[src/rtl/debounced_input_pio.sv]
// debounced_input_pio
// Avalon-MM input peripheral for push-buttons and slide switches.
// Each raw pin is synchronised (2 flops), debounced by a per-channel
// stability counter, and edge-detected. Captured edges are sticky
// (write-1-to-clear) and drive a maskable level interrupt.
//
// CSR window (word addresses):
//   0 DATA     RO   debounced levels
//   1 IRQMASK  RW   per-bit interrupt enable
//   2 EDGECAP  W1C  sticky captured edges
//   3 EDGEMODE RW   [1:0] 00 rising, 01 falling, 10 both, 11 disabled
module debounced_input_pio #(
    parameter int WIDTH           = 4,
    parameter int DEBOUNCE_CYCLES = 50000,
    parameter bit IDLE_LEVEL      = 1'b0
) (
    input  logic             clk_clk,
    input  logic             reset_reset_n,
    input  logic [WIDTH-1:0] in_export,
    input  logic [1:0]       avs_address,
    input  logic             avs_read,
    input  logic             avs_write,
    input  logic [31:0]      avs_writedata,
    output logic [31:0]      avs_readdata,
    output logic             irq
);

    // Counter is wide enough to hold DEBOUNCE_CYCLES; it only ever reaches
    // DEBOUNCE_CYCLES-1 before being cleared, so it can never wrap.
    localparam int               CNT_W    = $clog2(DEBOUNCE_CYCLES + 1);
    localparam logic [CNT_W-1:0] CNT_LAST = CNT_W'(DEBOUNCE_CYCLES - 1);
    localparam logic [CNT_W-1:0] CNT_ONE  = CNT_W'(1);
    localparam logic [WIDTH-1:0] IDLE_VEC = {WIDTH{IDLE_LEVEL}};

    localparam logic [1:0] ADDR_DATA = 2'd0;
    localparam logic [1:0] ADDR_MASK = 2'd1;
    localparam logic [1:0] ADDR_ECAP = 2'd2;
    localparam logic [1:0] ADDR_MODE = 2'd3;

    localparam logic [1:0] MODE_RISE = 2'b00;
    localparam logic [1:0] MODE_FALL = 2'b01;
    localparam logic [1:0] MODE_BOTH = 2'b10;

    // Synchroniser
    logic [WIDTH-1:0] sync1_q;
    logic [WIDTH-1:0] sync2_q;

    // Debounce
    logic [CNT_W-1:0] cnt_q [WIDTH];
    logic [CNT_W-1:0] cnt_d [WIDTH];
    logic [WIDTH-1:0] stable_q;
    logic [WIDTH-1:0] stable_d;
    logic [WIDTH-1:0] stable_dly_q;

    // Edge detection
    logic [WIDTH-1:0] rise;
    logic [WIDTH-1:0] fall;
    logic [WIDTH-1:0] edge_hit;

    // CSRs
    logic [WIDTH-1:0] irqmask_q;
    logic [WIDTH-1:0] irqmask_d;
    logic [WIDTH-1:0] edgecap_q;
    logic [WIDTH-1:0] edgecap_d;
    logic [1:0]       edgemode_q;
    logic [1:0]       edgemode_d;
    logic [WIDTH-1:0] w1c_mask;
    logic [31:0]      rd_mux;
    logic [31:0]      readdata_q;
    logic [31:0]      readdata_d;

    // Upper write-data bits beyond the channel count are simply ignored.
    logic wdata_unused;
    assign wdata_unused = ^avs_writedata;

    // Two-flop synchroniser; both stages start at the idle level so the
    // debouncer sees no change coming out of reset.
    always_ff @(posedge clk_clk or negedge reset_reset_n) begin
        if (!reset_reset_n) begin
            sync1_q <= IDLE_VEC;
            sync2_q <= IDLE_VEC;
        end else begin
            sync1_q <= in_export;
            sync2_q <= sync1_q;
        end
    end

    // Per-channel debounce: count consecutive disagreeing cycles; accept the
    // new level when the run reaches DEBOUNCE_CYCLES, any agreement restarts.
    always_comb begin
        stable_d = stable_q;
        for (int i = 0; i < WIDTH; i++) begin
            cnt_d[i] = cnt_q[i];
            if (sync2_q[i] == stable_q[i]) begin
                cnt_d[i] = '0;
            end else if (cnt_q[i] == CNT_LAST) begin
                stable_d[i] = sync2_q[i];
                cnt_d[i]    = '0;
            end else begin
                cnt_d[i] = cnt_q[i] + CNT_ONE;
            end
        end
    end

    // Debounce state registers plus the one-cycle-delayed stable level used
    // for edge detection (reset to idle so reset never looks like an edge).
    always_ff @(posedge clk_clk or negedge reset_reset_n) begin
        if (!reset_reset_n) begin
            for (int i = 0; i < WIDTH; i++) begin
                cnt_q[i] <= '0;
            end
            stable_q     <= IDLE_VEC;
            stable_dly_q <= IDLE_VEC;
        end else begin
            for (int i = 0; i < WIDTH; i++) begin
                cnt_q[i] <= cnt_d[i];
            end
            stable_q     <= stable_d;
            stable_dly_q <= stable_q;
        end
    end

    assign rise = stable_q & ~stable_dly_q;
    assign fall = ~stable_q & stable_dly_q;

    // Select which debounced edges are captured according to EDGEMODE.
    always_comb begin
        edge_hit = '0;
        case (edgemode_q)
            MODE_RISE: edge_hit = rise;
            MODE_FALL: edge_hit = fall;
            MODE_BOTH: edge_hit = rise | fall;
            default:   edge_hit = '0;
        endcase
    end

    // CSR next-state: writes land on the sampling edge; a new edge wins over
    // a simultaneous write-1-to-clear of the same bit.
    always_comb begin
        irqmask_d  = irqmask_q;
        edgemode_d = edgemode_q;
        w1c_mask   = '0;
        if (avs_write) begin
            case (avs_address)
                ADDR_MASK: irqmask_d  = avs_writedata[WIDTH-1:0];
                ADDR_ECAP: w1c_mask   = avs_writedata[WIDTH-1:0];
                ADDR_MODE: edgemode_d = avs_writedata[1:0];
                default:   ;
            endcase
        end
        edgecap_d = (edgecap_q & ~w1c_mask) | edge_hit;
    end

    // Read mux over current register values, so a same-cycle write is not
    // yet visible to the read.
    always_comb begin
        rd_mux = '0;
        case (avs_address)
            ADDR_DATA: rd_mux[WIDTH-1:0] = stable_q;
            ADDR_MASK: rd_mux[WIDTH-1:0] = irqmask_q;
            ADDR_ECAP: rd_mux[WIDTH-1:0] = edgecap_q;
            default:   rd_mux[1:0]       = edgemode_q;
        endcase
        readdata_d = avs_read ? rd_mux : readdata_q;
    end

    // CSR and read-data registers; read data holds until the next read.
    always_ff @(posedge clk_clk or negedge reset_reset_n) begin
        if (!reset_reset_n) begin
            irqmask_q  <= '0;
            edgecap_q  <= '0;
            edgemode_q <= MODE_RISE;
            readdata_q <= '0;
        end else begin
            irqmask_q  <= irqmask_d;
            edgecap_q  <= edgecap_d;
            edgemode_q <= edgemode_d;
            readdata_q <= readdata_d;
        end
    end

    assign avs_readdata = readdata_q;
    assign irq          = |(edgecap_q & irqmask_q);

endmodule
[config.mk]
export PLATFORM = asap7
export DESIGN_NAME = debounced_input_pio
export DESIGN_NICKNAME = d
export VERILOG_FILES = /design/src/rtl/debounced_input_pio.sv
export SDC_FILE = /design/constraint.sdc
export NUM_CORES = 1
export LEC_CHECK = 0
export BUFFER_PORTS_ARGS = -buffer_cell BUFx4_ASAP7_75t_R
export CAP_MARGIN = 40
export CORE_MARGIN = 1.2
export CORE_UTILIZATION = 35
export CORNER = BC
export CTS_CLUSTER_SIZE = 16
export DETAILED_ROUTE_END_ITERATION = 8
export GPL_TIMING_DRIVEN = 0
export HOLD_SLACK_MARGIN = 15.0
export SLEW_MARGIN = 20
export SYNTH_ARGS = -nofsm -noshare
export SYNTH_HDL_FRONTEND = slang
export SYNTH_SLANG_ARGS = --single-unit
[constraint.sdc]
# times in ps, capacitances in fF
create_clock -name clk_clk -period 250 [get_ports clk_clk]
set_input_delay 37.5 -clock clk_clk [delete_from_list [all_inputs] [get_ports clk_clk]]
set_output_delay 37.5 -clock clk_clk [all_outputs]
set_load 0.5 [all_outputs]
[asap7_excerpts/config.mk]
# Excerpt of asap7/config.mk
# The design's config.mk overrides what is set with ?=.
export DONT_USE_CELLS          = *x1p*_ASAP7* *xp*_ASAP7*
export DONT_USE_CELLS          += SDF* ICG*
export IO_PLACER_H             ?= M4
export IO_PLACER_V             ?= M5
export PLACE_DENSITY ?= 0.60
export MIN_ROUTING_LAYER       ?= M2
export MIN_CLK_ROUTING_LAYER   ?= M4
export MAX_ROUTING_LAYER       ?= M7
[asap7_excerpts/tech.lef]
# Excerpt of asap7/lef/asap7_tech_1x_201209.lef
LAYER M1
  TYPE ROUTING ;
  DIRECTION VERTICAL ;
  PITCH 0.036 ;
  WIDTH 0.018 ;
END M1
LAYER M2
  TYPE ROUTING ;
  DIRECTION HORIZONTAL ;
  WIDTH 0.018 ;
  PITCH 0.045 0.036 ;
END M2
LAYER M3
  TYPE ROUTING ;
  DIRECTION VERTICAL ;
  PITCH 0.036 ;
  WIDTH 0.018 ;
END M3
LAYER M4
  TYPE ROUTING ;
  DIRECTION HORIZONTAL ;
  PITCH 0.048 ;
  WIDTH 0.024 ;
END M4
LAYER M5
  TYPE ROUTING ;
  DIRECTION VERTICAL ;
  PITCH 0.048 ;
  WIDTH 0.024 ;
END M5
LAYER M6
  TYPE ROUTING ;
  DIRECTION HORIZONTAL ;
  PITCH 0.064 ;
  WIDTH 0.032 ;
END M6
LAYER M7
  TYPE ROUTING ;
  DIRECTION VERTICAL ;
  PITCH 0.064 ;
  WIDTH 0.032 ;
  TYPE ROUTING ;
  DIRECTION VERTICAL ;
END M7
# Excerpt of asap7/lef/asap7sc7p5t_28_R_1x_220121a.lef
SITE asap7sc7p5t
  CLASS CORE ;
  SIZE 0.054 BY 0.270 ;
END asap7sc7p5t
[asap7_excerpts/setRC.tcl]
# Excerpt of asap7/setRC.tcl
# Resistance in kohm and capacitance in fF, per um of wire. Final timing uses extracted values instead.
set_layer_rc -layer M2 -resistance 4.62311E-02 -capacitance 1.84542E-01
set_layer_rc -layer M3 -resistance 3.63251E-02 -capacitance 1.53955E-01
set_layer_rc -layer M4 -resistance 2.03083E-02 -capacitance 1.89434E-01
set_layer_rc -layer M5 -resistance 1.93005E-02 -capacitance 1.71593E-01
set_layer_rc -layer M6 -resistance 1.18619E-02 -capacitance 1.76146E-01
set_layer_rc -layer M7 -resistance 1.25311E-02 -capacitance 1.47030E-01
set_wire_rc -signal -resistance 3.23151E-02 -capacitance 1.73323E-01
set_wire_rc -clock -resistance 5.13971E-02 -capacitance 1.44549E-01
[asap7_excerpts/cells.lib]
/* Parts of the Liberty data used for synthesis and timing (excerpt, values as in the source). It
   holds, for a selection of cell families, the type with the most instances after synthesis of the
   first run. Some cells of the worst setup path after layout of the first run are included. Delay
   tables are given for some arcs of that path. Units and nominal conditions, the same in each file,
   are given once. Everything else is left out. */
/* asap7/lib/NLDM/asap7sc7p5t_INVBUF_RVT_FF_nldm_220122.lib.gz */
library (asap7sc7p5t_INVBUF_RVT_FF_nldm_211120) {
  delay_model : table_lookup;
  capacitive_load_unit (1,ff);
  leakage_power_unit : "1pW";
  time_unit : "1ps";
  voltage_unit : "1V";
  nom_temperature : 0;
  nom_voltage : 0.77;
  operating_conditions (PVT_0P77V_0C) {
    process : 1;
    temperature : 0;
    voltage : 0.77;
  }
  lu_table_template (delay_template_7x7_x1) {
    variable_1 : input_net_transition;
    variable_2 : total_output_net_capacitance;
  }
  cell (BUFx2_ASAP7_75t_R) {
    area : 0.0729;
    leakage_power () {
      value : 86.9786;
    }
    pin (Y) {
      direction : output;
      function : "A";
      max_capacitance : 92.16;
      timing () {
        related_pin : "A";
        timing_sense : positive_unate;
        timing_type : combinational;
        cell_fall (delay_template_7x7_x1) {
          index_1 ("5, 10, 20, 40, 80, 160, 320");
          index_2 ("1.44, 2.88, 5.76, 11.52, 23.04, 46.08, 92.16");
          values ( \
            "13.3951, 15.6055, 19.421, 26.363, 39.8217, 66.6058, 120.096", \
            "15.033, 17.2451, 21.0313, 27.9712, 41.4448, 68.2199, 121.71", \
            "18.1586, 20.3794, 24.1683, 31.066, 44.5322, 71.325, 124.821", \
            "22.9131, 25.2633, 29.1814, 36.1697, 49.6531, 76.4239, 129.922", \
            "29.5341, 32.0679, 36.0939, 43.2757, 56.7233, 83.4518, 136.725", \
            "38.7051, 41.5085, 45.8997, 53.2235, 66.7106, 93.3994, 146.873", \
            "51.8613, 55.0698, 59.9474, 67.7138, 81.4166, 108.192, 161.789" \
          );
        }
      }
    }
    pin (A) {
      direction : input;
      capacitance : 0.577042;
    }
  }
}
/* asap7/lib/NLDM/asap7sc7p5t_SIMPLE_RVT_FF_nldm_211120.lib.gz */
library (asap7sc7p5t_SIMPLE_RVT_FF_nldm_250407) {
  lu_table_template (delay_template_7x7) {
    variable_1 : input_net_transition;
    variable_2 : total_output_net_capacitance;
  }
  cell (AND3x1_ASAP7_75t_R) {
    area : 0.08748;
    cell_leakage_power : 64.4823;
    leakage_power () {
      value : 64.4823;
    }
    pin (Y) {
      direction : output;
      function : "(A * B * C)";
      max_capacitance : 46.08;
    }
    pin (A) {
      direction : input;
      capacitance : 0.653322;
    }
    pin (B) {
      direction : input;
      capacitance : 0.612447;
    }
    pin (C) {
      direction : input;
      capacitance : 0.645417;
    }
  }
  cell (OR4x1_ASAP7_75t_R) {
    area : 0.10206;
    pin (Y) {
      direction : output;
      function : "(A) + (B) + (C) + (D)";
      max_capacitance : 46.08;
      timing () {
        related_pin : "D";
        timing_sense : positive_unate;
        timing_type : combinational;
        cell_fall (delay_template_7x7) {
          index_1 ("5, 10, 20, 40, 80, 160, 320");
          index_2 ("0.72, 1.44, 2.88, 5.76, 11.52, 23.04, 46.08");
          values ( \
            "25.4774, 28.3551, 33.0621, 40.9857, 55.1036, 82.0395, 135.341", \
            "26.2724, 29.148, 33.85, 41.7729, 55.8902, 82.8226, 136.125", \
            "27.7786, 30.6621, 35.3639, 43.2724, 57.4055, 84.3501, 137.654", \
            "30.1552, 33.0999, 37.8695, 45.8455, 59.9948, 86.9274, 140.229", \
            "33.5614, 36.5843, 41.473, 49.6212, 63.9987, 91.0379, 144.367", \
            "39.403, 42.5948, 47.7187, 56.1561, 70.6351, 97.8213, 151.307", \
            "50.4451, 53.9127, 59.4377, 68.282, 83.3181, 110.779, 164.325" \
          );
        }
      }
    }
    pin (A) {
      direction : input;
      capacitance : 0.65693;
    }
    pin (B) {
      direction : input;
      capacitance : 0.613645;
    }
    pin (C) {
      direction : input;
      capacitance : 0.612334;
    }
    pin (D) {
      direction : input;
      capacitance : 0.630443;
    }
  }
}
/* asap7/lib/NLDM/asap7sc7p5t_SEQ_RVT_FF_nldm_220123.lib */
library (asap7sc7p5t_SEQ_RVT_FF_nldm_220123) {
  lu_table_template (delay_template_7x7) {
    variable_1 : input_net_transition;
    variable_2 : total_output_net_capacitance;
  }
  cell (DFFASRHQNx1_ASAP7_75t_R) {
    area : 0.37908;
    leakage_power () {
      value : 190.671;
    }
    pin (QN) {
      direction : output;
      function : "IQN";
      max_capacitance : 46.08;
      timing () {
        related_pin : "CLK";
        timing_sense : non_unate;
        timing_type : rising_edge;
        cell_fall (delay_template_7x7) {
          index_1 ("5, 10, 20, 40, 80, 160, 320");
          index_2 ("0.72, 1.44, 2.88, 5.76, 11.52, 23.04, 46.08");
          values ( \
            "36.5224, 40.4407, 46.7566, 56.3899, 71.9257, 99.6584, 153.253", \
            "38.0546, 41.9779, 48.2945, 57.9249, 73.4601, 101.169, 154.744", \
            "40.8568, 44.7739, 51.0991, 60.73, 76.2625, 103.966, 157.508", \
            "45.0069, 48.9207, 55.2367, 64.8754, 80.4174, 108.155, 161.747", \
            "50.5199, 54.4289, 60.7485, 70.3828, 85.9414, 113.695, 167.257", \
            "57.7569, 61.6462, 67.9493, 77.5765, 93.1119, 120.851, 174.49", \
            "66.8251, 70.6945, 76.9778, 86.5942, 102.135, 129.85, 183.41" \
          );
        }
      }
    }
    pin (CLK) {
      direction : input;
      capacitance : 0.503152;
    }
    pin (D) {
      direction : input;
      capacitance : 0.623429;
    }
    pin (RESETN) {
      direction : input;
      capacitance : 0.802909;
    }
    pin (SETN) {
      direction : input;
      capacitance : 1.16446;
    }
    ff (IQN,IQNN) {
      clear : "!SETN";
      clocked_on : "CLK";
      next_state : "!D";
      preset : "!RESETN";
    }
  }
}
======== Word level (Yosys, flattened, before mapping) ========
Index checks and enable logic that the tools add are counted.
cells by class
  $add $sub $neg .......................... 4
  eq/ne operators ......................... 13
  muxes and demuxes ....................... 13
  bitwise operators ....................... 13
  reductions and logical operators ........ 9
operators with widths
  kind                   count
  $mux 16                8
  $add 16x1->16 const B  4
  $eq 16x16->1 const B   4
  $and 4x4->4            4
  $not 4->4              3
  $pmux 2 s3             2
  $pmux 4 s3             1
  $reduce_and 2->1       6
  $mux 4                 2
  $or 4x4->4             2
  $eq 2x2->1 const B     3
  $eq 1x1->1             4
  $eq 2x1->1 const B     2
  $logic_not 2->1        2
  $not 1->1              4
  $reduce_or 4->1        1
storage, ports and cells
  register bits ........................... 94
  input port bits ......................... 42
  output and inout port bits .............. 33
  logic and storage cells ................. 67

======== Longest topological paths before layout ========
Gate-level depths: netlist of the first run.
  depth after elaboration ................. 6
  depth in mapped cells ................... 6
  gate-level depth less buffers ........... 4

======== Worst setup path before layout of the first run ========
No wires, ideal clock.
  path kind ............................... flip-flop to flip-flop
  start ................................... reg cnt_q[16] (netlist name)
  end ..................................... reg cnt_q[25] (netlist name)
  setup time .............................. 14.7 ps
  arrival ................................. 184.0 ps
  required time ........................... 235.3 ps
  path slack .............................. 51.3 ps
  stages on the path, launching flop included .. 6
  cells stage by stage .................... DFFASRHQNx1 > OR5x1 > BUFx2 > OR4x1 > XOR2x2 > AND2x2
RTL lines
  item                               line  text
  from (decl)                        49    logic [CNT_W-1:0] cnt_q [WIDTH];
  from (signal, indexed assignment)  116   cnt_q[i] <= cnt_d[i];

======== Use of the excerpt's cells after synthesis of the first run ========
cells by type
  cell type                      count  area of all instances (um^2)
  DFFASRHQNx1                    94     35.634
  AND3x1                         45     3.937
  BUFx2                          38     2.770
  OR4x1                          24     2.449
  types not in the excerpt (26)  256    24.655
  all cells                      457    69.445

======== Cell delays on the worst setup path of the routed design of the first run ========
With extracted wires. A load is pins plus wire; the timer also models wire resistance, so a delay can differ from the table's value at that load.
launch
  path kind ............................... flip-flop to flip-flop
  clock arrival at the launching flip-flop .. 48.7 ps
arc by arc
  cell type    arc        transitions   wire delay to the input (ps)  input transition (ps)  fanout  output load (fF)  arc delay (ps)  arrival at the output (ps)
  DFFASRHQNx1  CLK -> QN  rise -> fall  0.0                           20.0                   6       5.89              60.4            109.1
  OR5x1        E -> Y     fall -> fall  1.4                           43.0                   1       0.63              36.0            146.5
  BUFx2        A -> Y     fall -> fall  0.0                           10.9                   8       6.96              22.3            168.9
  OR4x1        D -> Y     fall -> fall  0.9                           21.6                   3       3.19              36.3            206.0
  XOR2x2       B -> Y     fall -> rise  0.2                           23.3                   1       0.59              27.6            233.8
  AND2x2       B -> Y     rise -> rise  0.0                           6.8                    1       0.70              13.8            247.6
end of the path
  arrival ................................. 247.6 ps
  required time ........................... 286.4 ps
  path slack .............................. 38.8 ps

==> impl_results.rst, run 1 <==
.. list-table::
   :header-rows: 1

   * - Metric
     - Value
   * - Final-layout setup total negative slack
     - 0 ps
   * - Highest ir drop seen on vdd
     - 2.960 mV
   * - HPWL Detailed
     - 819 um
   * - Max_slew headroom
     - 39.66%
   * - Fill count
     - 983
   * - Total wire length
     - 1167 um
   * - Clock root buffer
     - BUFx4_ASAP7_75t_R
   * - Most frequent cells in the layout
     - DFFASRHQNx1_ASAP7_75t_R, TIEHIx1_ASAP7_75t_R, BUFx2_ASAP7_75t_R
   * - Min-delay worst type
     - in2reg
   * - Final estimated routing congestion in global placement
     - 0.5527
   * - Die Height
     - 16.49 um
   * - Number of flip-flops and latches in the synthesized netlist
     - 94
   * - Largest buffer count on any clock path
     - 2
   * - Pin count of the biggest net entering global routing
     - 95
   * - Setup Viol. Count Final
     - 0
   * - Nets@finish
     - 665
   * - Power per unit of standard cell area
     - 10,530 nW/um^2
   * - Largest fanout on the critical path
     - 8
   * - DIE AREA
     - 271.8 sq um
   * - Area of the placeable core
     - 193.3 sq um
   * - Required time at the endpoint of the critical path
     - 286 ps
   * - Clock tree from TritonCTS
     - built
   * - Total number of vias
     - 4,555
   * - Critical path capture point type
     - flop
   * - Post-CTS sizing
     - 0
   * - Starting density of the core
     - 35.92%
   * - Highest achievable clock rate
     - 4734 MHz
   * - Residual DRC
     - 0
   * - Post-route fraction of the period consumed by the critical path
     - 84.49%
   * - Area growth from synthesis to final layout
     - 19.00%
   * - Diode insertion count for antenna repair
     - 0
   * - Signal arrival time at the worst endpoint
     - 248 ps
   * - Post-Syn Area
     - 69.45 sq um
   * - Number of cells after detailed placement
     - 697
   * - Crit path time final
     - 211.2 ps
   * - Share of the yosys chip area belonging to registers
     - 51.31%
   * - Element type at the critical path start
     - flop
   * - Setup CP Type
     - reg2reg
   * - Number of H-tree levels
     - 3
   * - Die Width
     - 16.49 um
   * - Number of pins exceeding their max-slew limit in the final report
     - 0
   * - Max-capacitance violation count
     - 0
   * - Post-layout power
     - 0.8704 mW
   * - Total overflow reported by the global router
     - 0
   * - DRC violation total after the first TritonRoute iteration
     - 140
   * - Core occupancy in the finished layout
     - 42.75%
   * - First drt pass iteration count
     - 4
   * - Hold Fails Final Rpt
     - 0
   * - Maximum clock skew at final layout
     - 3.488 ps
   * - Warning count from the yosys run
     - 1
   * - LEAKAGE
     - 36.57 nW
   * - Synthesized area per cell
     - 0.1520 sq um
   * - Vias in the first global route
     - 4,344
   * - TritonCTS buffer count
     - 9
   * - Cells after synthesis
     - 457
   * - Global-route usage over all layers
     - 5.533%
   * - RSZ-0062 raised after global routing
     - false
   * - Global-route wire length before repair
     - 1979 um
   * - Number of distinct library cells after synthesis
     - 30
   * - FF-to-FF Start
     - cnt_q[16]$_DFF_PN0_
   * - Worst min-delay path startpoint
     - avs_address[0]
   * - Crit path launch
     - cnt_q[16]$_DFF_PN0_
   * - Clock Sinks
     - 94
   * - Site row count
     - 51
   * - Placed cell areas
     - 79.50 sq um
   * - Post-route cell area
     - 82.64 sq um
   * - Routed wire length per instance
     - 1.599 um
   * - IO Count
     - 75
   * - Clk Latency, worst-skew pair
     - 49 ps
   * - Share of layout cells above drive strength 1
     - 26.11%
   * - Status
     - complete, no violations
   * - Transition at the pin with the smallest max-transition slack
     - 193.1 ps
   * - Avg Vias per Cell
     - 6.240
   * - Number of nets with antenna violations after detailed routing
     - 0
   * - Final instance count without filler cells
     - 730
   * - Port buffer count
     - 18
   * - Post-CTS clock slew at the launch and capture registers of the worst setup and hold paths
     - 20 ps
==> synth_stat cells <==
| cell type | number | area [sq um] |
|---|---|---|
| OR4x1_ASAP7_75t_R | 24 | 2.449 |
| OAI21x1_ASAP7_75t_R | 28 | 3.266 |
| OAI22x1_ASAP7_75t_R | 1 | 0.1458 |
| TIELOx1_ASAP7_75t_R | 1 | 0.04374 |
| AND2x2_ASAP7_75t_R | 23 | 2.012 |
| BUFx3_ASAP7_75t_R | 2 | 0.1750 |
| BUFx2_ASAP7_75t_R | 38 | 2.770 |
| OR3x4_ASAP7_75t_R | 1 | 0.1312 |
| AO221x1_ASAP7_75t_R | 5 | 0.7290 |
| OR5x1_ASAP7_75t_R | 6 | 0.6998 |
| AND3x2_ASAP7_75t_R | 1 | 0.1021 |
| OR3x1_ASAP7_75t_R | 26 | 2.274 |
| INVx1_ASAP7_75t_R | 35 | 1.531 |
| AOI21x1_ASAP7_75t_R | 14 | 1.633 |
| AOI211x1_ASAP7_75t_R | 1 | 0.1750 |
| AND3x1_ASAP7_75t_R | 45 | 3.937 |
| NAND2x1_ASAP7_75t_R | 32 | 2.799 |
| AND5x1_ASAP7_75t_R | 4 | 0.4666 |
| TIEHIx1_ASAP7_75t_R | 1 | 0.04374 |
| OA21x2_ASAP7_75t_R | 8 | 0.8165 |
| AND4x1_ASAP7_75t_R | 2 | 0.2041 |
| DFFASRHQNx1_ASAP7_75t_R | 94 | 35.63 |
| BUFx6f_ASAP7_75t_R | 1 | 0.1458 |
| OR2x2_ASAP7_75t_R | 11 | 0.9623 |
| OA211x2_ASAP7_75t_R | 11 | 1.283 |
| NOR2x1_ASAP7_75t_R | 14 | 1.225 |
| NOR3x1_ASAP7_75t_R | 2 | 0.3208 |
| XOR2x2_ASAP7_75t_R | 16 | 2.566 |
| AO21x1_ASAP7_75t_R | 9 | 0.7873 |
| OR2x4_ASAP7_75t_R | 1 | 0.1166 |
==> per-stage QoR <==
stage | setup slack [ps] | hold slack, ps
6_report | 38.78 | 18.87
5_1_grt | 36.27 | 16.54
4_1_cts | 40.33 | 16.64
3_5_place_dp | 43.21 | 31.51
3_3_place_gp | 44.29 | 31.33
2_1_floorplan | 51.34 | 20.60
==> cell families after synthesis <==
logic type / count (synthesis) / share of synthesized area, %
other cells: 2 / 0.1260
simple gates: 192 / 25.49
compound gates: 77 / 12.72
buf+inv: 76 / 6.655
xor+xnor: 16 / 3.695
flops: 94 / 51.31
==> path summary, 6_finish.rpt <==
kind	to	slack (ps)	cells after the start
setup / recovery	cnt_q[25]$_DFF_PN0_	39	5
setup reg to reg	cnt_q[25]$_DFF_PN0_	39	5
min in group asynchronous	cnt_q[22]$_DFF_PN0_	20	1
hold / removal	avs_readdata[2]$_DFFE_PN0P_	19	3
max in group asynchronous	cnt_q[58]$_DFF_PN0_	185	1
hold reg to reg	sync2_q[0]$_DFF_PN0_	30	1
==> worst max-delay path: stages, from the launching register on <==
cell	delay, ps
DFFASRHQNx1_ASAP7_75t_R	60
OR5x1_ASAP7_75t_R	36
BUFx2_ASAP7_75t_R	22
OR4x1_ASAP7_75t_R	36
XOR2x2_ASAP7_75t_R	28
AND2x2_ASAP7_75t_R	14
==> metal layers <==
layer  routed length (um)  track usage [%]
M7                      0                0
M2                    487            13.13
M5                     35            2.316
M4                     88            1.304
M3                    556            10.43
M6                      0                0
==> cell type report <==
type	instances	area, sq um	area share (%)
tie	122	5.336	6.457
buffer	41	3.091	3.740
timing repair buffer	35	3.076	3.723
clock buffer	14	1.750	2.117
multi-input combinational	285	29.10	35.22
clock inverter	2	0.1458	0.1764
tap	102	2.974	3.599
inverter	35	1.531	1.853
sequential	94	35.63	43.12
==> flip-flops by register name (all words and copies together) (netlist names) <==
name	flops
cnt_q	64
avs_readdata	4
edgecap_q	4
irqmask_q	4
stable_dly_q	4
stable_q	4
sync1_q	4
sync2_q	4
edgemode_q	2
==> power breakdown <==
part / switching [mW] / internal [mW]
combinational: 0.0644 / 0.0577
clock: 0.188 / 0.176
sequential: 0.0196 / 0.365
total: 0.272 / 0.598
==> repair_timing <==
action | in CTS | in global routing
setup buffers | 0 | 0
hold buffers | 17 | 0
hold endpoints to repair | 16 | 0
Note: power is estimated with default switching activity, not from simulation.
==> inputs of run 2 (changes only) <==
- ABC_AREA: not set -> 1
- clock period: 250 -> 190 ps (I/O delays scaled with it)
==> impl_results.rst, run 2 <==
.. list-table::
   :header-rows: 1

   * - Metric
     - Value
   * - Signal arrival time at the worst endpoint
     - 153 ps (-94 ps)
   * - Die Width
     - 17.86 um (+8.3%)
   * - Post-Syn Area
     - 83.62 sq um (+20%)
   * - Total number of vias
     - 5,414 (+19%)
   * - Routed wire length per instance
     - 1.511 um (-5.5%)
   * - Depth of the worst register-to-register path
     - 6 (+1)
   * - Most frequently used flop master after synthesis
     - DFFASRHQNx1_ASAP7_75t_R
   * - Post-route fraction of the period consumed by the critical path
     - 95.62%
   * - Final instance count without filler cells
     - 923 (+26%)
   * - Number of cells after detailed placement
     - 872 (+25%)
   * - Clock tree from TritonCTS
     - built
   * - Clock Sinks
     - 94 (unchanged)
   * - First drt pass iteration count
     - 2 (-2)
   * - M3 routed wirelength
     - 677 um (+22%)
   * - Max_slew headroom
     - 31.17% (-8.5 points)
   * - Max-capacitance violation count
     - 0 (unchanged)
   * - Number of pins exceeding their max-slew limit in the final report
     - 0 (unchanged)
   * - LEAKAGE
     - 44.65 nW (+22%)
   * - Post-CTS clock slew at the launch and capture registers of the worst setup and hold paths
     - 22 ps (+2 ps)
   * - Port buffer count
     - 18 (unchanged)
   * - Share of layout cells above drive strength 1
     - 22.69% (-3.4 points)
   * - Fill count
     - 1,278 (+30%)
   * - Area growth from synthesis to final layout
     - 17.58%
   * - Cells after synthesis
     - 622 (+36%)
   * - Number of flip-flops and latches in the synthesized netlist
     - 94 (unchanged)
   * - Share of the yosys chip area belonging to registers
     - 42.62% (-8.7 points)
   * - Number of distinct library cells after synthesis
     - 32 (+6.7%)
   * - Transition at the pin with the smallest max-transition slack
     - 220.3 ps (+27.16 ps)
   * - Number of H-tree levels
     - 3 (unchanged)
   * - Crit-path max cell delay
     - 52 ps (-9 ps)
   * - Proportion of register bits with asynchronous set or reset after synthesis
     - 100.0% (unchanged)
   * - Cell type of the slowest stage on the worst timing path
     - DFFASRHQNx1_ASAP7_75t_R
   * - Min-delay worst type
     - in2async
   * - Post-Place Setup Slack
     - 20.07 ps (-23.14 ps)
   * - Synthesized area per cell
     - 0.1344 sq um (-12%)
   * - Family with the most delay on the worst path
     - flip-flops
   * - Area fraction of the dominant cell type after synthesis
     - 42.62% (-8.7 points)
   * - Maximum clock skew at final layout
     - 4.083 ps (+0.5957 ps)
   * - Starting density of the core
     - 35.93% (about the same)
   * - Most frequent cells in the layout
     - NOR2x1_ASAP7_75t_R, DFFASRHQNx1_ASAP7_75t_R, TIEHIx1_ASAP7_75t_R
   * - Destination of the critical timing path
     - irq
   * - Diode insertion count for antenna repair
     - 0 (unchanged)
   * - Site row count
     - 56 (+9.8%)
   * - Ranking of synthesized cells by instance count
     - NOR2x1_ASAP7_75t_R, DFFASRHQNx1_ASAP7_75t_R, NAND2x1_ASAP7_75t_R, INVx1_ASAP7_75t_R, AO21x1_ASAP7_75t_R
   * - Crit path time final
     - 181.7 ps
   * - Power per unit of standard cell area
     - 11,420 nW/um^2 (+8.4%)
   * - Pin count of the biggest net entering global routing
     - 95 (unchanged)
   * - Cells traversed along the worst timing path
     - OAI22x1 > AO221x1 > BUFx4f
   * - Largest fanout on the critical path
     - 3 (-5)
   * - Largest cells by area after synthesis
     - DFFASRHQNx1_ASAP7_75t_R, NOR2x1_ASAP7_75t_R, NAND2x1_ASAP7_75t_R
   * - Largest buffer count on any clock path
     - 2 (unchanged)
   * - Most repeated cell in the gate-level netlist after synthesis
     - NOR2x1_ASAP7_75t_R
   * - M2 Routed Length
     - 610 um (+25%)
   * - Residual DRC
     - 0 (unchanged)
   * - Vias in the first global route
     - 5,094 (+17%)
   * - Cell type contributing the most total cell area after synthesis
     - DFFASRHQNx1_ASAP7_75t_R
   * - DIE AREA
     - 318.8 sq um (+17%)
   * - Total overflow reported by the global router
     - 0 (unchanged)
   * - Element type at the critical path start
     - flop
   * - Setup CP Type
     - reg2out
   * - FF-to-FF Start
     - cnt_q[32]$_DFF_PN0_
   * - Warning count from the yosys run
     - 1 (unchanged)
   * - IO Count
     - 75 (unchanged)
   * - Highest achievable clock rate
     - 5504 MHz
   * - Highest ir drop seen on vdd
     - 3.394 mV (+15%)
   * - Die Height
     - 17.86 um (+8.3%)
   * - Required time at the endpoint of the critical path
     - 162 ps (-125 ps)
   * - Final-layout setup total negative slack
     - 0 ps (unchanged)
   * - Clk Latency, worst-skew pair
     - 49 ps (about the same)
   * - Clock root buffer
     - BUFx4_ASAP7_75t_R
   * - Combined buffer and inverter count along the critical path
     - 1 (unchanged)
   * - Hold Fails Final Rpt
     - 0 (unchanged)
   * - Crit path launch
     - edgecap_q[2]$_DFF_PN0_
   * - DRC violation total after the first TritonRoute iteration
     - 47 (-66%)
   * - Status
     - complete, no violations
   * - Final estimated routing congestion in global placement
     - 0.5318 (-3.8%)
   * - Largest register FFs
     - 64 (unchanged)
   * - Number of nets with antenna violations after detailed routing
     - 0 (unchanged)
   * - Setup Viol. Count Final
     - 0 (unchanged)
   * - Global-route wire length before repair
     - 2379 um (+20%)
   * - Area of the placeable core
     - 232.7 sq um (+20%)
   * - Total wire length
     - 1395 um (+20%)
   * - RSZ-0062 raised after global routing
     - false
   * - Most common library cell in the layout ignoring fill and taps
     - NOR2x1_ASAP7_75t_R
   * - Reg-to-reg setup timing slack
     - 16 ps (-23 ps)
   * - Critical path capture point type
     - output port
   * - Global-route usage over all layers
     - 5.549% (+0.016 points)
   * - M4 wire len
     - 73 um (-17%)
   * - Crit path depth
     - 3 (-2)
   * - TritonCTS buffer count
     - 9 (unchanged)
   * - Top register by number of flip-flops
     - cnt_q
   * - Nets@finish
     - 849 (+28%)
   * - Worst r2r dst
     - cnt_q[47]$_DFF_PN0_
   * - Avg Vias per Cell
     - 5.866 (-6.0%)
   * - Post-route worst setup slack
     - 8.325 ps (-30.45 ps)
   * - HPWL Detailed
     - 1017 um (+24%)
==> run 2: cell count changes in the layout (fill, tap and decap cells not counted), moves of 24 or more <==
cell | before | now
AND3x1_ASAP7_75t_R | 45 | 21
AO21x1_ASAP7_75t_R | 9 | 40
INVx1_ASAP7_75t_R | 35 | 79
NAND2x1_ASAP7_75t_R | 32 | 90
NOR2x1_ASAP7_75t_R | 14 | 97
OR3x1_ASAP7_75t_R | 26 | 1
==> run 2: cell type report <==
type                    instances  area, sq um  share of cell area (%)
plain buffers                  32        2.377                   2.417
clock buffers                  11        1.327                   1.350
clock inverters                 4       0.3499                  0.3559
inverters                      91        4.184                   4.256
multi-input cells             403        41.33                   42.04
flip-flops and latches         94        35.63                   36.24
well taps                     112        3.266                   3.322
tie cells                     122        5.336                   5.428
repair buffers                 54        4.505                   4.583
==> run 2: what timing repair did <==
item                                    in CTS  in global routing
endpoints found under the hold margin       44                  2
setup buffers                                0                  2
endpoints found under the setup margin       0                  1
hold buffers                                32                  2
resized for setup                            0                  1
==> run 2: worst min-delay path by stage <==
stage                         start                           to  slack (ps)  depth (start not counted)
4_1_cts                in_export[0]         sync1_q[0]$_DFF_PN0_          15                          4
5_1_grt                in_export[2]         sync1_q[2]$_DFF_PN0_          15                          4
6_report              reset_reset_n          cnt_q[10]$_DFF_PN0_          13                          3
3_3_place_gp   sync1_q[3]$_DFF_PN0_         sync2_q[3]$_DFF_PN0_          31                          1
2_1_floorplan         reset_reset_n  avs_readdata[0]$_DFFE_PN0P_          12                          0
3_5_place_dp   sync1_q[3]$_DFF_PN0_         sync2_q[3]$_DFF_PN0_          32                          1
==> run 2: kinds of logic after synthesis <==
kind of cell | Yosys count | share of synthesized area, %
AOI/OAI and AO/OA | 113 | 14.54
xor gates and xnor gates | 12 | 2.302
buffers and inverters | 123 | 7.847
DFF | 94 | 42.62
other | 2 | 0.1046
and+or+nand+nor | 278 | 32.59
==> run 2: per-stage QoR <==
stage	area [sq um]	hold slack, ps	power (mW)	utilization [%]
2_1_floorplan	88.87	11.60	0.6214	-
3_3_place_gp	93.97	31.48	0.6671	40.38
3_5_place_dp	93.97	31.55	0.6675	40.38
4_1_cts	97.98	15.37	1.135	42.11
5_1_grt	98.31	15.02	1.171	42.25
6_report	98.31	13.48	1.123	42.25
==> run 2: report_power, final <==
part | leakage, nW | internal [mW] | switching, mW
Clock | 1.33 | 0.187 | 0.264
Sequential | 9.75 | 0.474 | 0.0246
Combinational | 33.6 | 0.0757 | 0.0972
==> run 2: routing by layer <==
metal / GRT usage, % / share of wire (%) / up-vias
M6: 0 / 0 / 0
M2: 13.50 / 44 / 3033
M7: 0 / 0 / -
M4: 1.347 / 5.2 / 33
M1: - / - / 2171
M5: 1.507 / 2.4 / 0
M3: 10.82 / 49 / 177
==> run 2: worst min-delay path, delay by kind of cell <==
kind / cells / cell delay, ps
buf+inv: 3 / 65
==> inputs of run 3 (changes only) <==
- clock period: 190 -> 210 ps (I/O delays scaled with it)
==> impl_results.rst, run 3 (synthesis gave the netlist of run 2 again) <==
.. list-table::
   :header-rows: 1

   * - Metric
     - Value
   * - Maximum clock skew at final layout
     - 3.905 ps (-0.1785 ps)
   * - First drt pass iteration count
     - 2 (unchanged)
   * - Family with the most delay on the worst path
     - flip-flops
   * - Port buffer count
     - 18 (unchanged)
   * - IO Count
     - 75 (unchanged)
   * - Area of the placeable core
     - 232.7 sq um (unchanged)
   * - Die Height
     - 17.86 um (unchanged)
   * - Total number of vias
     - 5,405 (-0.17%)
   * - M4 wire len
     - 79 um (+8.2%)
   * - Number of pins exceeding their max-slew limit in the final report
     - 0 (unchanged)
   * - Vias in the first global route
     - 5,068 (-0.51%)
   * - Global-route wire length before repair
     - 2365 um (-0.59%)
   * - Total overflow reported by the global router
     - 0 (unchanged)
   * - Top register by number of flip-flops
     - cnt_q
   * - Cells traversed along the worst timing path
     - OAI22x1 > AO221x1 > BUFx4
   * - LEAKAGE
     - 44.04 nW (-1.4%)
   * - Status
     - complete, no violations
   * - Reg-to-reg setup timing slack
     - 36 ps (+20 ps)
   * - Most frequent cells in the layout
     - NOR2x1_ASAP7_75t_R, DFFASRHQNx1_ASAP7_75t_R, TIEHIx1_ASAP7_75t_R
   * - Setup Viol. Count Final
     - 0 (unchanged)
   * - Starting density of the core
     - 35.93% (unchanged)
   * - Most common library cell in the layout ignoring fill and taps
     - NOR2x1_ASAP7_75t_R
   * - Number of H-tree levels
     - 3 (unchanged)
   * - Max_slew headroom
     - 29.54% (-1.6 points)
   * - Pin count of the biggest net entering global routing
     - 95 (unchanged)
   * - M3 routed wirelength
     - 672 um (-0.74%)
   * - Min-delay worst type
     - in2async
   * - Clock Sinks
     - 94 (unchanged)
   * - Site row count
     - 56 (unchanged)
   * - Post-Place Setup Slack
     - 40.07 ps (+20.00 ps)
   * - Clk Latency, worst-skew pair
     - 49 ps (about the same)
   * - Post-CTS sizing
     - 0 (unchanged)
   * - Diode insertion count for antenna repair
     - 0 (unchanged)
   * - Max-capacitance violation count
     - 0 (unchanged)
   * - Hold Fails Final Rpt
     - 0 (unchanged)
   * - Cell type of the slowest stage on the worst timing path
     - DFFASRHQNx1_ASAP7_75t_R
   * - Combined buffer and inverter count along the critical path
     - 1 (unchanged)
   * - Largest register FFs
     - 64 (unchanged)
   * - Total wire length
     - 1386 um (-0.65%)
   * - Post-route worst setup slack
     - 18.83 ps (+10.50 ps)
   * - HPWL Detailed
     - 1017 um (unchanged)
   * - Required time at the endpoint of the critical path
     - 179 ps (+17 ps)
   * - Largest buffer count on any clock path
     - 2 (unchanged)
   * - Depth of the worst register-to-register path
     - 6 (unchanged)
   * - Highest achievable clock rate
     - 5231 MHz
   * - Share of layout cells above drive strength 1
     - 21.72% (-0.97 points)
   * - Routed wire length per instance
     - 1.518 um (+0.44%)
   * - Critical path capture point type
     - output port
   * - Avg Vias per Cell
     - 5.920 (+0.93%)
   * - Clock root buffer
     - BUFx4_ASAP7_75t_R
   * - M2 Routed Length
     - 601 um (-1.5%)
   * - Setup CP Type
     - reg2out
   * - Highest ir drop seen on vdd
     - 3.051 mV (-10%)
   * - Crit-path max cell delay
     - 54 ps (+2 ps)
   * - Final estimated routing congestion in global placement
     - 0.5318 (unchanged)
   * - Transition at the pin with the smallest max-transition slack
     - 225.5 ps (+5.208 ps)
   * - DRC violation total after the first TritonRoute iteration
     - 50 (+6.4%)
   * - Die Width
     - 17.86 um (unchanged)
   * - Post-route fraction of the period consumed by the critical path
     - 91.03%
   * - Number of nets with antenna violations after detailed routing
     - 0 (unchanged)
   * - Worst r2r dst
     - cnt_q[47]$_DFF_PN0_
   * - Crit path launch
     - irqmask_q[2]$_DFFE_PN0P_
   * - Final-layout setup total negative slack
     - 0 ps (unchanged)
   * - Crit path depth
     - 3 (unchanged)
   * - Destination of the critical timing path
     - irq
   * - Global-route usage over all layers
     - 5.519% (-0.030 points)
   * - Nets@finish
     - 839 (-1.2%)
   * - Crit path time final
     - 191.2 ps
   * - Residual DRC
     - 0 (unchanged)
   * - DIE AREA
     - 318.8 sq um (unchanged)
   * - Post-CTS clock slew at the launch and capture registers of the worst setup and hold paths
     - 22 ps (about the same)
   * - FF-to-FF Start
     - cnt_q[32]$_DFF_PN0_
   * - Area growth from synthesis to final layout
     - 16.65%
   * - Power per unit of standard cell area
     - 10,360 nW/um^2 (-9.3%)
   * - Clock tree from TritonCTS
     - built
   * - RSZ-0062 raised after global routing
     - false
   * - TritonCTS buffer count
     - 9 (unchanged)
   * - Largest fanout on the critical path
     - 3 (unchanged)
   * - Signal arrival time at the worst endpoint
     - 160 ps (+6 ps)
   * - Element type at the critical path start
     - flop
-- run 3: worst reg2reg max path, stage by stage, from the launching register on --
cell and delay, ps:
DFFASRHQNx1_ASAP7_75t_R 55, NOR2x2_ASAP7_75t_R 16, NAND2x2_ASAP7_75t_R 27, INVx3_ASAP7_75t_R 11, NAND2x1_ASAP7_75t_R 12, OAI21x1_ASAP7_75t_R 23, AOI21x1_ASAP7_75t_R 17
-- run 3: per-layer routing --
layer | GRT usage (%) | part of all wire [%]
M5 | 1.507 | 2.4
M2 | 13.43 | 43
M6 | 0 | 0
M7 | 0 | 0
M4 | 1.347 | 5.7
M3 | 10.74 | 48
-- run 3: worst min path at each step --
| stage | from | to | slack, ps | depth (start not counted) |
|---|---|---|---|---|
| after detailed placement | sync1_q[3]$_DFF_PN0_ | sync2_q[3]$_DFF_PN0_ | 32 | 1 |
| final | reset_reset_n | cnt_q[10]$_DFF_PN0_ | 4 | 2 |
| after floorplan | reset_reset_n | avs_readdata[0]$_DFFE_PN0P_ | 15 | 0 |
| after global placement | sync1_q[3]$_DFF_PN0_ | sync2_q[3]$_DFF_PN0_ | 31 | 1 |
| after CTS | avs_address[1] | avs_readdata[3]$_DFFE_PN0P_ | 15 | 4 |
| after global routing | avs_write | edgemode_q[1]$_DFFE_PN0P_ | 15 | 4 |
-- run 3: area by class of cell --
type	count	area (sq um)
fill	1275	135.2
multi-input combinational	403	41.33
sequential	94	35.63
tie	122	5.336
inverter	91	4.184
timing repair buffer	44	3.732
tap	112	3.266
buffer	32	2.377
clock buffer	11	1.327
clock inverter	4	0.3499
-- run 3: report_power, final --
group          switching, mW  total, mW  internal [mW]
Sequential            0.0225      0.452          0.429
Clock                  0.239      0.408          0.169
Combinational         0.0863      0.150         0.0638
-- run 3: repair_timing --
item,in CTS,in global routing
hold buffers,26,0
hold endpoints to repair,25,0
setup buffers,0,0
-- run 3: stage by stage --
stage	instance area (sq um)	power, mW	util, %	instances	hold WS (ps)
3_5_place_dp	93.97	0.6039	40.38	872	31.55
3_3_place_gp	93.97	0.6035	40.38	872	31.48
2_1_floorplan	88.87	0.5622	-	742	14.60
6_report	97.54	1.010	41.92	913	3.985
4_1_cts	97.54	1.023	41.92	913	15.24
5_1_grt	97.54	1.053	41.92	913	15.44
